<file path="config.mk">
export PLATFORM = ihp-sg13g2
export DESIGN_NAME = instr_fetch_unit
export DESIGN_NICKNAME = d
export VERILOG_FILES = /design/src/rtl/instr_fetch_unit.sv
export SDC_FILE = /design/constraint.sdc
export NUM_CORES = 1
export LEC_CHECK = 0
export ABC_AREA = 1
export BUFFER_PORTS_ARGS = -buffer_cell sg13g2_buf_2
export CAP_MARGIN = 20
export CORE_MARGIN = 18
export CORE_UTILIZATION = 40
export CTS_BUF_LIST = sg13g2_buf_4 sg13g2_buf_8
export CTS_CLUSTER_SIZE = 7
export DETAILED_ROUTE_END_ITERATION = 8
export GPL_TIMING_DRIVEN = 0
export PLACE_DENSITY = 0.58
export RECOVER_POWER = 50
export SETUP_SLACK_MARGIN = 0.1
export SLEW_MARGIN = 20
export SYNTH_ARGS = -nofsm -noshare
export SYNTH_HDL_FRONTEND = slang
export SYNTH_SLANG_ARGS = --single-unit
export TNS_END_PERCENT = 50
</file>
<file path="constraint.sdc">
create_clock -name clk_in -period 3.4 [get_ports clk_in]
set_input_delay 0.34 -clock clk_in [delete_from_list [all_inputs] [get_ports clk_in]]
set_output_delay 0.34 -clock clk_in [all_outputs]
set_load 0.005 [all_outputs]
</file>
<file path="src/rtl/instr_fetch_unit.sv">
// instr_fetch_unit: program-memory fetch initiator (port A side).
// Issues word-aligned reads into a fixed-latency pipelined bus, tags each
// response with its address, buffers {pc, instr} in a prefetch FIFO and
// serves decode over a valid/ready handshake. A redirect clears the FIFO
// and discards responses still owed to the old stream.
// Optional feature macro: FETCH_PERF_COUNTERS_EN (accepted/dropped counters).
module instr_fetch_unit #(
  parameter int unsigned FIFO_DEPTH  = 4,
  parameter logic [31:0] RESET_PC    = 32'h0000_0000,
  parameter int unsigned MEM_LATENCY = 2
) (
  input  logic        clk_in,
  input  logic        rst_in,
  input  logic        fetch_en_in,
  input  logic        redirect_in,
  input  logic [31:0] redirect_pc_in,
  output logic [31:0] mem_addr_out,
  output logic        mem_read_request_out,
  input  logic [31:0] mem_instr_in,
  input  logic        mem_data_valid_in,
  output logic [31:0] instr_out,
  output logic [31:0] pc_out,
  output logic        instr_valid_out,
  input  logic        instr_ready_in,
  output logic [31:0] fetched_count_out,
  output logic [15:0] dropped_count_out
);

  localparam int unsigned AW = (FIFO_DEPTH > 1) ? $clog2(FIFO_DEPTH) : 1;
  localparam int unsigned CW = AW + 1;
  localparam logic [CW:0] DEPTH_W = (CW+1)'(FIFO_DEPTH);

  typedef enum logic {RUN = 1'b0, FLUSH = 1'b1} state_e;

  typedef struct packed {
    logic [31:0] pc;
    logic [31:0] instr;
  } entry_t;

  state_e        state_q;
  logic [CW-1:0] drop_cnt_q;
  logic [CW-1:0] inflight_q;
  logic [CW-1:0] inflight_d;
  logic [CW-1:0] count_q;
  logic [AW-1:0] rd_ptr_q;
  logic [AW-1:0] wr_ptr_q;
  logic [31:0]   fetch_pc_q;
  logic [31:0]   mem_addr_q;
  logic          mem_req_q;
  logic [31:0]   pc_pipe_q [MEM_LATENCY];
  entry_t        fifo_mem  [FIFO_DEPTH];
  entry_t        head;

  logic [CW:0]   occ_sum;
  logic          issue;
  logic          resp_ok;
  logic          push;
  logic          pop;

  // inflight already includes the request being driven this cycle, so
  // occupancy + inflight covers every FIFO slot a response may still need.
  assign occ_sum    = {1'b0, count_q} + {1'b0, inflight_q};
  assign issue      = fetch_en_in && !redirect_in && (occ_sum < DEPTH_W);
  assign resp_ok    = mem_data_valid_in && (inflight_q != '0);
  assign push       = resp_ok && !redirect_in && (state_q == RUN);
  assign pop        = (count_q != '0) && instr_ready_in && !redirect_in;
  assign inflight_d = inflight_q + CW'(issue) - CW'(resp_ok);

  // Request side: registered bus outputs, fetch pc and outstanding count.
  // NOTE: sequential state uses non-blocking assignments so every register
  // samples the pre-edge values regardless of statement order.
  always_ff @(posedge clk_in) begin
    if (rst_in) begin
      mem_req_q  <= 1'b0;
      mem_addr_q <= RESET_PC;
      fetch_pc_q <= RESET_PC;
      inflight_q <= '0;
    end else begin
      inflight_q <= inflight_d;
      if (redirect_in) begin
        mem_req_q  <= 1'b0;
        fetch_pc_q <= redirect_pc_in & ~32'h3;
      end else if (issue) begin
        mem_req_q  <= 1'b1;
        mem_addr_q <= fetch_pc_q;
        fetch_pc_q <= fetch_pc_q + 32'd4;
      end else begin
        mem_req_q  <= 1'b0;
      end
    end
  end

  // Flush FSM: counts responses still owed to the stream a redirect abandoned.
  always_ff @(posedge clk_in) begin
    if (rst_in) begin
      state_q    <= RUN;
      drop_cnt_q <= '0;
    end else if (redirect_in) begin
      drop_cnt_q <= inflight_q - CW'(resp_ok);
      state_q    <= ((inflight_q - CW'(resp_ok)) != '0) ? FLUSH : RUN;
    end else begin
      case (state_q)
        RUN: ;
        FLUSH: begin
          if (resp_ok) begin
            drop_cnt_q <= drop_cnt_q - CW'(1);
            if (drop_cnt_q == CW'(1)) state_q <= RUN;
          end
        end
        default: state_q <= RUN;
      endcase
    end
  end

  // Address tag pipeline and FIFO storage: pure data, shifted/written blindly.
  // NOTE: these arrays carry no reset; validity comes from the FIFO count and
  // the fixed response timing, so resetting them would only add cost.
  always_ff @(posedge clk_in) begin
    pc_pipe_q[0] <= mem_addr_q;
    for (int i = 1; i < MEM_LATENCY; i++) pc_pipe_q[i] <= pc_pipe_q[i-1];
    if (push) fifo_mem[wr_ptr_q] <= '{pc: pc_pipe_q[MEM_LATENCY-1], instr: mem_instr_in};
  end

  // FIFO pointers and occupancy; a redirect empties the queue at the edge.
  always_ff @(posedge clk_in) begin
    if (rst_in || redirect_in) begin
      rd_ptr_q <= '0;
      wr_ptr_q <= '0;
      count_q  <= '0;
    end else begin
      if (push) wr_ptr_q <= wr_ptr_q + AW'(1);
      if (pop)  rd_ptr_q <= rd_ptr_q + AW'(1);
      count_q <= count_q + CW'(push) - CW'(pop);
    end
  end

  assign head                 = fifo_mem[rd_ptr_q];
  assign instr_valid_out      = (count_q != '0);
  assign instr_out            = instr_valid_out ? head.instr : 32'h0;
  assign pc_out               = instr_valid_out ? head.pc    : 32'h0;
  assign mem_addr_out         = mem_addr_q;
  assign mem_read_request_out = mem_req_q;

`ifdef FETCH_PERF_COUNTERS_EN
  logic [31:0] fetched_q;
  logic [15:0] dropped_q;
  logic        drop;

  assign drop = resp_ok && (redirect_in || (state_q == FLUSH));

  // Performance counters: accepted instructions wrap, drops saturate.
  always_ff @(posedge clk_in) begin
    if (rst_in) begin
      fetched_q <= '0;
      dropped_q <= '0;
    end else begin
      if (pop) fetched_q <= fetched_q + 32'd1;
      if (drop && (dropped_q != 16'hFFFF)) dropped_q <= dropped_q + 16'd1;
    end
  end

  assign fetched_count_out = fetched_q;
  assign dropped_count_out = dropped_q;
`else
  assign fetched_count_out = 32'h0;
  assign dropped_count_out = 16'h0;
`endif

endmodule

</file>
Word level (Yosys, flattened, before mapping)
Memory sizes are Yosys's and may differ from the RTL's. A register that Yosys moved wholly into a read port is not among the register bits.
Cells that the tools add are included.

storage, ports and cells
  register bits = 79
  memory bits (writable) = 320
  bits of input ports = 70
  output and inout port bits = 146
  logic and storage cells = 61
  memories = 2

memory list
  memory     words  bits a word  rd ports  clocked after memory_dff  wr ports  RTL line  source
  fifo_mem   4      64           1         1                         1         51        entry_t fifo_mem [FIFO_DEPTH];
  pc_pipe_q  2      32           2         0                         2         50        logic [31:0] pc_pipe_q [MEM_LATENCY];

operators by class
  add/subtract/negate cells = 10
  order comparisons = 1
  eq/ne operators = 1
  multiplexer cells = 17
  bitwise operators = 2
  reductions and logical operators = 18

operator list
  cell                     count
  $mux W32                 4
  $add A32 B3 Y32 const B  1
  $mux W3                  3
  $reduce_bool A3 Y1       3
  $sub A3 B1 Y3            3
  $mux W1                  8
  $logic_and A1 B1 Y1      7
  $add A3 B1 Y3            2
  $reduce_bool A2 Y1       3
  $add A2 B1 Y2 const B    2
  $add A3 B3 Y4            1
  $lt A4 B3 Y1 const B     1
  $mux W2                  2
  $reduce_and A2 Y1        2
  $eq A3 B1 Y1 const B     1
  $sub A3 B1 Y3 const B    1
  $not A1 Y1               2
  $reduce_or A2 Y1         1
  $logic_not A1 Y1         1
  $logic_or A1 B1 Y1       1

Longest topological paths before layout
Gate-level depths: netlist (run 1).

  word-level depth = 6
  depth in mapped cells = 16

Worst setup path before layout (run 1)
No wires, ideal clock.

  kind = register to register
  start point = reg fetch_pc_q[3]
  end point = reg fetch_pc_q[31]
  arrival = 2.198 ns
  data required time = 3.283 ns
  slack = 1.084 ns
  stages on the path, launching flop included = 17
  buffers on the path = 0
  path through = dfrbpq_1 > nand2_2 > nor3_2 > nand4_1 > nor3_2 > nand4_1 > nor3_2 > nand4_1 > nor3_2 > nand4_1 > nor3_2 > nand3_1 > nor3_2 > nand2_2 > nand2_1 > nand3_1 > nand2_1

on the way
  longest elaborated chain between the ends = 3

RTL lines
  what                    RTL line  source
  start, declared         47        logic [31:0] fetch_pc_q;
  start signal, assigned  82        fetch_pc_q <= redirect_pc_in & ~32'h3;
  start signal, assigned  86        fetch_pc_q <= fetch_pc_q + 32'd4;
  $add A32 B3 Y32         86
  $mux W32                83        end else if (issue) begin
  $mux W32                80        if (redirect_in) begin

No other way between the ends. The select of a mux whose other input is x is not followed.
A chain may end at the register's enable or synchronous reset.

Worst setup path in the final report (run 1)
  start point = reg fetch_pc_q[3]
  end point = reg fetch_pc_q[29]

The elaborated chain is that of the path after synthesis.

==> results by group, run 1 <==
Floorplanning
  – Die height: around 320 um
  – Die span in x: around 320 um
  – Tap cells: 0
  – Initial core utilization: 0.407
  – IO Pins: 216
  – Core Area: 77100 um2
  – Row cnt: between 70 and 80
  – Die area: 99800 um2

STA
  – Max-fanout violation count: 0
  – Actual slew at the worst max-slew pin: around 370 ps
  – Slew Limit Fails: 0
  – Setup tns final: 0 ps
  – Final Skew: 13.6 ps
  – Rel. slew slack: 0.854
  – Hold Fails Final Rpt: 0
  – Fmax: approximately 330 MHz
  – Unrepaired setup endpoints after global routing: no
  – Min cycle time layout: 3030 ps
  – Final Cycle Share: 0.891
  – Setup WS post-layout: 371 ps
  – Final setup violation count: 0

Pwr
  – Power per Cell Area: approximately 280 nW/um2
  – Worst VDD drop: 7170 uV
  – Leakage: 2550 nW

Drt
  – DRC Markers: 0
  – Metal4 wire len: 1900 um
  – Metal2 WL: approximately 39000 um
  – Metal3 WL: 32900 um
  – Wire per inst: 27.3 um
  – Vias/cell: 5.39
  – Total number of vias: approximately 15k
  – Total Wirelength: 73600 um
  – 1st-pass router iterations: 5
  – Starting DRT DRC Count: 719
  – Post-DRT Antenna Nets: 0

Final layout
  – Final Core Density: 0.497
  – Antenna cells: 0
  – Register area: roughly 19000 um2
  – Final #Nets: 2763
  – Multi-input gate area in the final layout: 10100 um2
  – # fillers: 4618
  – Syn-to-layout area delta: 22.1%
  – Layout cell share with drive strength beyond 1: 0.0713
  – Most frequent cells in the layout: dfrbpq_1 (385), tiehi (385), o21ai_1 (360)
  – Design Area, Final: 38300 um2

Yosys
  – Mapped Cells: between 1.5k and 2k
  – Yosys reg bits: 385
  – Sequential share of the synthesized area: 0.602
  – Ys Warns: 1
  – Top_reg_cell synth: dfrbpq_1
  – Syn Area/Cell: 16.4 um2
  – Yosys cell types: 26
  – Syn Std Cell Area: 31300 um2

CTS
  – Root buffer cell: buf_8
  – Setup repair bufs after CTS: 0
  – Num CTS Buffers: 64
  – Clk slew on worst S/H paths: 30 ps
  – CTS resizes: 0
  – CTS H-tree depth: 3
  – Clock Sinks: 385
  – Clock Tree Buf Depth: 3
  – Skew-Pair Late Insertion Delay: ~320 ps
  – CTS tree: done
  – CTS Hold Buffers Added: 0

Place
  – Detailed placement HPWL: 56800 um
  – Gpl congestion: between 0.5 and 0.6
  – Place WS: 482 ps
  – Post-placement cell area: 36800 um2
  – Port bufs: 159

Global route
  – Largest net degree at the start of global routing: 9
  – Remaining global-route overflow: 0
  – Global-route wire length before repair: between 100000 and 150000 um
  – Vias in the first global route: 14.7k
  – Initial antenna violation count: 0
  – Gr usage total: 0.0945

Setup path
  – Required time worst endpoint: 3590 ps
  – CP Cell Sequence: nand2_2 > nor3_2 > nand4_1 > nor3_2 > nand4_1 > nor3_2 > nand4_1 > nor3_2 > nand4_1 > nor3_2 > nand3_1 > nor2_2 > inv_1 > nand2_1 > nand3_1 > o21ai_1
  – CP Data Arrival Time: 3210 ps
  – CP max stage delay: ~330 ps
  – Crit-path most repeated cell: nor3_2
  – Crit-path max FO: 5
  – CP max stage cell: nand4_1
  – Startpoint Class: flop
  – Critical path type: reg2reg
  – Setup crit end kind: flop

Status
  – Status: completed

Job
  – Max-Cap Viols: 0

Hold path
  – HP Class: reg2reg
critical path, delay by kind of cell (launching register included):
family	cells	cell delay (ps)
and+or+nand+nor	14	2520
DFF	1	250
buffers and inverters	1	60
AOI/OAI and AO/OA	1	60
area by class of cell:
class                           count  area share
Buffer                            181      0.0350
Sequential cell                   385       0.493
Multi-Input combinational cell   1156       0.264
Tie cell                          437      0.0829
Clock buffer                       65      0.0401
Timing Repair Buffer              282      0.0589
Inverter                          186      0.0265
logic make-up after synthesis:
family                 after synthesis  synth area share
flip-flops                         385             0.602
buffers and inverters              367            0.0754
AO/OA/AOI/OAI                      574             0.169
XOR/XNOR                             6           0.00278
other                                2          0.000463
AND/OR/NAND/NOR                    576             0.151
sequential cells by signal, indices dropped and copies added, names as in the netlist, named ones only:
signal / cells
pc_pipe_q: 60
mem_addr_out: 30
wr_ptr_q: 2
fetch_pc_q: 30
inflight_q: 3
count_q: 3
rd_ptr_q: 2
state_q: 1
mem_read_request_out: 1
drop_cnt_q: 3
fifo_mem: 248
per-layer routing:
layer	global-route usage	part of all wire
Metal4	0.000857	0.026
Metal5	0	0
Metal2	0.230	0.53
Metal3	0.155	0.45
path summary, 6_finish.rpt:
kind | from | to | slack (ps) | depth (start not counted)
setup / recovery | fetch_pc_q[3] | fetch_pc_q[29] | 370 | 16
hold / removal | pc_pipe_q[0][3] | pc_pipe_q[0][35] | 190 | 0
setup reg to reg | fetch_pc_q[3] | fetch_pc_q[29] | 370 | 16
hold reg to reg | pc_pipe_q[0][3] | pc_pipe_q[0][35] | 190 | 0
where the power goes:
group	internal [mW]	switching [mW]	total [mW]
clock	1.40	1.14	2.55
sequential	6.93	0.176	7.11
combinational	0.441	0.641	1.08
synth_stat cells, types with 4 or more instances:
| cell type | instances | area (um2) |
|---|---|---|
| a22oi_1 | 28 | 304 |
| a221oi_1 | 5 | 72.6 |
| nor2_1 | 28 | 203 |
| nand3_1 | 96 | 871 |
| dfrbpq_1 | 385 | 18900 |
| nand4_1 | 4 | 43.5 |
| nand2b_1 | 132 | 1200 |
| buf_1 | 179 | 1300 |
| o21ai_1 | 360 | 3270 |
| inv_1 | 184 | 1000 |
| nand2_1 | 288 | 2090 |
| nor3_1 | 11 | 99.8 |
| nor3_2 | 6 | 98.0 |
| a21oi_1 | 178 | 1610 |
per-stage QoR:
stage	total power, mW	hold slack (ps)	cells
floorplan	7.85	184	2345
global placement	8.15	184	2504
detailed placement	8.25	184	2627
CTS	10.8	189	2692
global route	11.1	189	2692
finish	10.7	192	2692
No activity file was read; power rests on OpenSTA's default activity.
==> run 2, diff against run 1 <==
--- a/config.mk
+++ b/config.mk
@@ -6,15 +6,15 @@
 export NUM_CORES = 1
 export LEC_CHECK = 0
 export ABC_AREA = 1
-export BUFFER_PORTS_ARGS = -buffer_cell sg13g2_buf_2
 export CAP_MARGIN = 20
 export CORE_MARGIN = 18
 export CORE_UTILIZATION = 40
 export CTS_BUF_LIST = sg13g2_buf_4 sg13g2_buf_8
 export CTS_CLUSTER_SIZE = 7
 export DETAILED_ROUTE_END_ITERATION = 8
+export DONT_BUFFER_PORTS = 1
 export GPL_TIMING_DRIVEN = 0
-export PLACE_DENSITY = 0.58
+export PLACE_DENSITY = 0.55
 export RECOVER_POWER = 50
 export SETUP_SLACK_MARGIN = 0.1
 export SLEW_MARGIN = 20
==> run 2 against run 1 <==
  * Hold slack worse by 30 ps
  * Routed wire length is 0.66% higher
  * Clock power hardly changed
  * Non-clock buffer count is 159 lower
  * Critical path depth stayed put
  * Setup slack better by 130 ps
  * Final cell count is 5.9% lower
  * Via count is 3.3% lower
  * Register-to-register slack better by 130 ps
  * Sequential share of layout area is 1.8 points higher
  * Clock-buffer cell count stayed put
  * Sequential power hardly changed
==> results by group, run 2 (synthesized netlist as in run 1, its figures left out) <==
Status
  – Status: completed (unchanged)

STA
  – Hold Fails Final Rpt: 0 (unchanged)
  – Final setup violation count: 0 (unchanged)
  – Final Skew: 12.0 ps (was 13.6 ps)
  – Max-fanout violation count: 0 (unchanged)
  – Fmax: 346 MHz (was 330 MHz)
  – Rel. slew slack: 0.848 (was 0.854)
  – Actual slew at the worst max-slew pin: 381 ps (was 366 ps)
  – Min cycle time layout: 2890 ps (was 3030 ps)
  – Slew Limit Fails: 0 (unchanged)
  – Setup tns final: 0 ps (unchanged)
  – Unrepaired setup endpoints after global routing: no (unchanged)
  – Final Cycle Share: 0.851 (was 0.891)

Floorplanning
  – Die span in x: 316 um (unchanged)
  – Row cnt: 73 (unchanged)
  – IO Pins: 216 (unchanged)
  – Core Area: 77100 um2 (unchanged)
  – Die height: 316 um (unchanged)
  – Tap cells: 0 (unchanged)
  – Die area: 99800 um2 (unchanged)
  – Initial core utilization: 0.407 (unchanged)

Hold path
  – HP Class: in2reg (was reg2reg)

Job
  – Max-Cap Viols: 0 (unchanged)

Global route
  – Global-route wire length before repair: 108000 um (about the same)
  – Remaining global-route overflow: 0 (unchanged)
  – Vias in the first global route: 14.2k (was 14.7k)
  – Largest net degree at the start of global routing: 9 (unchanged)
  – Gr usage total: 0.0960 (was 0.0945)
  – Initial antenna violation count: 0 (unchanged)

Place
  – Dpl cells: 2468 (was 2627)
  – Port bufs: 0 (was 159)
  – Detailed placement HPWL: 56700 um (was 56800 um)
  – Gpl congestion: 0.496 (was 0.502)

Final layout
  – # fillers: 4592 (was 4618)
  – Max reg flops: 248 (unchanged)
  – Syn-to-layout area delta: 17.8% (was 22.1%)
  – Final Non-Filler Cells: 2533 (was 2692)
  – Top flop regs: fifo_mem (248), pc_pipe_q (60) (unchanged)
  – Final #Nets: 2604 (was 2763)
  – Largest register by flop count: fifo_mem (unchanged)
  – Most frequent cells in the layout: dfrbpq_1 (385), tiehi (385), o21ai_1 (360) (unchanged)
  – Layout cell share with drive strength beyond 1: 0.0308 (was 0.0713)
  – Antenna cells: 0 (unchanged)
  – Multi-input gate area in the final layout: 10100 um2 (unchanged)
  – Register area: 18900 um2 (unchanged)

Pwr
  – Leakage: 2640 nW (was 2550 nW)
  – Power per Cell Area: 290 nW/um2 (was 281 nW/um2)
  – Worst VDD drop: 3210 uV (was 7170 uV)

Setup path
  – Reg-to-Reg End: fetch_pc_q[30] (was fetch_pc_q[29])
  – CP Data Arrival Time: 3080 ps (was 3210 ps)
  – Reg2reg path depth: 16 (unchanged)
  – Setup crit start: fetch_pc_q[3] (unchanged)
  – Worst setup path end: fetch_pc_q[30] (was fetch_pc_q[29])
  – Crit-path max FO: 5 (unchanged)
  – Critical path type: reg2reg (unchanged)
  – R2R Setup Slk: 510 ps (was 370 ps)
  – Launch point of the worst reg-to-reg path: fetch_pc_q[3] (unchanged)
  – Required time worst endpoint: 3580 ps (was 3590 ps)
  – Startpoint Class: flop (unchanged)
  – Setup crit end kind: flop (unchanged)

Drt
  – Starting DRT DRC Count: 714 (was 719)
  – Total Wirelength: 74100 um (was 73600 um)
  – Post-DRT Antenna Nets: 0 (unchanged)
  – DRC Markers: 0 (unchanged)
  – 1st-pass router iterations: 4 (was 5)
  – Total number of vias: 14.0k (was 14.5k)
  – Vias/cell: 5.54 (was 5.39)
  – Wire per inst: 29.2 um (was 27.3 um)

CTS
  – Clock Sinks: 385 (unchanged)
  – Clock Tree Buf Depth: 3 (unchanged)
  – CTS resizes: 0 (unchanged)
  – CTS Hold Buffers Added: 0 (unchanged)
  – Root buffer cell: buf_8 (unchanged)
  – Clk slew on worst S/H paths: 30 ps (about the same)
  – CTS H-tree depth: 3 (unchanged)
  – Skew-Pair Late Insertion Delay: 320 ps (about the same)
  – CTS tree: done (unchanged)
  – Num CTS Buffers: 64 (unchanged)
  – Setup repair bufs after CTS: 0 (unchanged)
[run 2: changes by cell type in the layout (fill, tap and decap cells not counted), sizes merged]
cell	previous run	this run
buf	527	369
dlygate4sd3	1	0
[run 2: power by group]
group | internal [mW] | switching, mW | total (mW)
logic | 0.399 | 0.616 | 1.02
clock network | 1.40 | 1.15 | 2.56
registers | 6.93 | 0.183 | 7.11
total | 8.73 | 1.95 | 10.7
[run 2: final cells by class]
type | count | area share
Buffer | 181 | 0.0360
Sequential cell | 385 | 0.511
Timing Repair Buffer | 123 | 0.0242
Clock buffer | 65 | 0.0415
Tie cell | 437 | 0.0859
Inverter | 186 | 0.0275
Multi-Input combinational cell | 1156 | 0.274
[run 2: per-stage QoR]
step                       util  area (um2)  hold slack, ps  power [mW]  setup slack (ps)
after floorplan               -       34500             184        7.85              1080
after global placement    0.448       34500             184        8.09               614
after detailed placement  0.459       35400             184        8.18               565
after CTS                 0.479       36900             123        10.7               549
after global routing      0.479       36900             100        11.1               138
final                     0.479       36900             162        10.7               506
[run 2: critical path, cell delays in order, from the launching register on]
cell,delay [ps]
dfrbpq_1,230
nand2_2,90
nor3_2,170
nand4_1,260
nor3_2,160
nand4_1,250
nor3_2,130
nand4_1,260
nor3_2,190
nand4_1,260
nor3_2,180
nand3_1,230
nor2_2,110
nand2_2,60
nand2b_1,40
nand3_1,70
o21ai_1,60
[run 2: per-layer routing]
layer	vias up	track usage	routed length [um]
Metal2	6396	0.228	38100
Metal1	7368	-	-
Metal4	0	0.00741	2820
Metal3	275	0.156	33200
Metal5	-	0	0
[run 2: worst min-delay path by stage]
stage | startpoint | cells after the start | slack [ps] | endpoint
detailed placement | pc_pipe_q[0][3] | 0 | 180 | pc_pipe_q[0][35]
floorplan | pc_pipe_q[0][2] | 0 | 180 | pc_pipe_q[0][34]
finish | redirect_pc_in[2] | 2 | 160 | fetch_pc_q[2]
global route | redirect_pc_in[2] | 2 | 100 | fetch_pc_q[2]
global placement | pc_pipe_q[0][3] | 0 | 180 | pc_pipe_q[0][35]
CTS | redirect_pc_in[2] | 2 | 120 | fetch_pc_q[2]
==> run 3, diff against run 2 <==
--- a/config.mk
+++ b/config.mk
@@ -8,13 +8,13 @@
 export ABC_AREA = 1
 export CAP_MARGIN = 20
 export CORE_MARGIN = 18
-export CORE_UTILIZATION = 40
+export CORE_UTILIZATION = 60
 export CTS_BUF_LIST = sg13g2_buf_4 sg13g2_buf_8
 export CTS_CLUSTER_SIZE = 7
 export DETAILED_ROUTE_END_ITERATION = 8
 export DONT_BUFFER_PORTS = 1
 export GPL_TIMING_DRIVEN = 0
-export PLACE_DENSITY = 0.55
+export PLACE_DENSITY = 0.78
 export RECOVER_POWER = 50
 export SETUP_SLACK_MARGIN = 0.1
 export SLEW_MARGIN = 20
==> run 3 against run 2 <==
  * Critical path depth is 1 higher
  * Clock skew is 1.1 ps higher
  * Routed wire length is 6.4% lower
  * Via count is 4.5% higher
  * Critical path type unchanged
  * Sequential cell count stayed put
  * Die area is 30% lower
  * Utilization is 24 points higher
  * Power is 0.38% lower
  * Sequential power hardly changed
  * Highest routed layer is now Metal5
==> results by group, run 3 (synthesized netlist as in run 1, its figures left out) <==
Floorplanning
  – Die height: 265 um (was 316 um)
  – Die area: 70000 um2 (was 99800 um2)
  – Core Area: 51700 um2 (was 77100 um2)
  – Row cnt: 60 (was 73)
  – IO Pins: 216 (unchanged)
  – Die span in x: 265 um (was 316 um)
  – Initial core utilization: 0.606 (was 0.407)
  – Tap cells: 0 (unchanged)

Setup path
  – Startpoint Class: flop (unchanged)
  – CP max stage delay: 290 ps (was 260 ps)
  – CP Data Arrival Time: 3190 ps (was 3080 ps)
  – CP Cell Sequence: nand2_2 > nor3_2 > nand4_1 > nor3_1 > nand4_1 > nor3_2 > nand4_1 > nor3_2 > nand4_1 > buf_4 > nor3_2 > nand3_1 > nor2_2 > inv_1 > nand2_1 > nand3_1 > o21ai_1 (was nand2_2 > nor3_2 > nand4_1 > nor3_2 > nand4_1 > nor3_2 > nand4_1 > nor3_2 > nand4_1 > nor3_2 > nand3_1 > nor2_2 > nand2_2 > nand2b_1 > nand3_1 > o21ai_1)
  – Setup crit start: fetch_pc_q[3] (unchanged)
  – Setup crit end kind: flop (unchanged)
  – Launch point of the worst reg-to-reg path: fetch_pc_q[3] (unchanged)
  – Crit-path max FO: 5 (unchanged)
  – Required time worst endpoint: 3560 ps (was 3580 ps)
  – CP max stage cell: nand4_1 (unchanged)
  – Critical path type: reg2reg (unchanged)

CTS
  – Skew-Pair Late Insertion Delay: 300 ps (was 320 ps)
  – Clock Tree Buf Depth: 3 (unchanged)
  – CTS Hold Buffers Added: 0 (unchanged)
  – CTS tree: done (unchanged)
  – CTS resizes: 0 (unchanged)
  – CTS H-tree depth: 3 (unchanged)
  – Clk slew on worst S/H paths: 30 ps (about the same)
  – Root buffer cell: buf_8 (unchanged)
  – Clock Sinks: 385 (unchanged)
  – Num CTS Buffers: 64 (unchanged)

Drt
  – DRC Markers: 0 (unchanged)
  – Total Wirelength: 69400 um (was 74100 um)
  – Wire per inst: 27.4 um (was 29.2 um)
  – Vias/cell: 5.79 (was 5.54)
  – Total number of vias: 14.7k (was 14.0k)
  – Post-DRT Antenna Nets: 0 (unchanged)
  – 1st-pass router iterations: 5 (was 4)
  – Starting DRT DRC Count: 1012 (was 714)

Pwr
  – Power per Cell Area: 288 nW/um2 (was 290 nW/um2)
  – Worst VDD drop: 10700 uV (was 3210 uV)
  – Leakage: 1090 nW (was 2640 nW)
  – Total power: 10.6 mW (was 10.7 mW)

Place
  – Gpl congestion: 0.516 (was 0.496)
  – Port bufs: 0 (unchanged)
  – Dpl cells: 2468 (unchanged)
  – Place WS: 479 ps (was 565 ps)
  – Detailed placement HPWL: 53500 um (was 56700 um)

Status
  – Status: completed (unchanged)

STA
  – Actual slew at the worst max-slew pin: 363 ps (was 381 ps)
  – Setup WS post-layout: 371 ps (was 506 ps)
  – Hold Fails Final Rpt: 0 (unchanged)
  – Final Skew: 13.1 ps (was 12.0 ps)
  – Setup tns final: 0 ps (unchanged)
  – Final setup violation count: 0 (unchanged)
  – Final Cycle Share: 0.891 (was 0.851)
  – Rel. slew slack: 0.855 (was 0.848)
  – Min cycle time layout: 3030 ps (was 2890 ps)
  – Fmax: 330 MHz (was 346 MHz)
  – Max-fanout violation count: 0 (unchanged)
  – Slew Limit Fails: 0 (unchanged)
  – Unrepaired setup endpoints after global routing: no (unchanged)

Final layout
  – Antenna cells: 0 (unchanged)
  – Layout cell share with drive strength beyond 1: 0.0308 (about the same)
  – Final #Nets: 2606 (was 2604)
  – Max reg flops: 248 (unchanged)
  – Most frequent cells in the layout: dfrbpq_1 (385), tiehi (385), o21ai_1 (360) (unchanged)
  – Largest register by flop count: fifo_mem (unchanged)
  – Top flop regs: fifo_mem (248), pc_pipe_q (60) (unchanged)
  – Final Non-Filler Cells: 2535 (was 2533)
  – Syn-to-layout area delta: 17.8% (about the same)

Global route
  – Gr usage total: 0.128 (was 0.0960)
  – Global-route wire length before repair: 103000 um (was 108000 um)
  – Largest net degree at the start of global routing: 9 (unchanged)
  – Vias in the first global route: 14.2k (about the same)
  – Remaining global-route overflow: 0 (unchanged)
  – Initial antenna violation count: 0 (unchanged)

Job
  – Max-Cap Viols: 0 (unchanged)

Hold path
  – HP Class: reg2reg (was in2reg)
  – Hold Crit Start: pc_pipe_q[0][30] (was redirect_pc_in[2])
==> run 3: where the power goes <==
group,internal (mW),switching (mW),total (mW)
Clock,1.40,1.11,2.51
Sequential,6.93,0.184,7.12
Combinational,0.399,0.621,1.02
==> run 3: per-layer routing <==
metal,global-route usage,wire length (um),up-vias
Metal1,-,-,7383
Metal2,0.324,35000,6691
Metal3,0.192,29300,588
Metal4,0.00847,4950,12
Metal5,0,58,-
==> run 3: cell type report <==
| class | instances | area (um2) |
|---|---|---|
| Fill cell | 2466 | 14800 |
| Multi-Input combinational cell | 1156 | 10100 |
| Tie cell | 437 | 3170 |
| Timing Repair Buffer | 125 | 914 |
| Buffer | 181 | 1340 |
| Sequential cell | 385 | 18900 |
| Inverter | 186 | 1020 |
| Clock buffer | 65 | 1530 |
==> run 3: critical path, delay by kind of cell (launching register included) <==
family / cells / cell delay (ps)
buf+inv: 2 / 190
compound gates: 1 / 60
simple gates: 14 / 2400
flops: 1 / 240
==> run 3: through the flow <==
step / utilization / cell area (um2) / hold slack, ps
after global placement: 0.667 / 34500 / 184
after CTS: 0.714 / 36900 / 175
after floorplan: - / 34500 / 184
after detailed placement: 0.684 / 35400 / 184
after global routing: 0.714 / 36900 / 170
final: 0.714 / 36900 / 192
==> run 3: what timing repair did <==
action,CTS,global route
endpoints found under the setup margin,0,3
setup buffers,0,2
endpoints found under the hold margin,0,0
==> run 3: path summary, 6_finish.rpt <==
kind | to | slack (ps) | cells after the start
setup reg to reg | fetch_pc_q[29] | 370 | 17
hold / removal | pc_pipe_q[0][62] | 190 | 0
hold reg to reg | pc_pipe_q[0][62] | 190 | 0
setup / recovery | fetch_pc_q[29] | 370 | 17
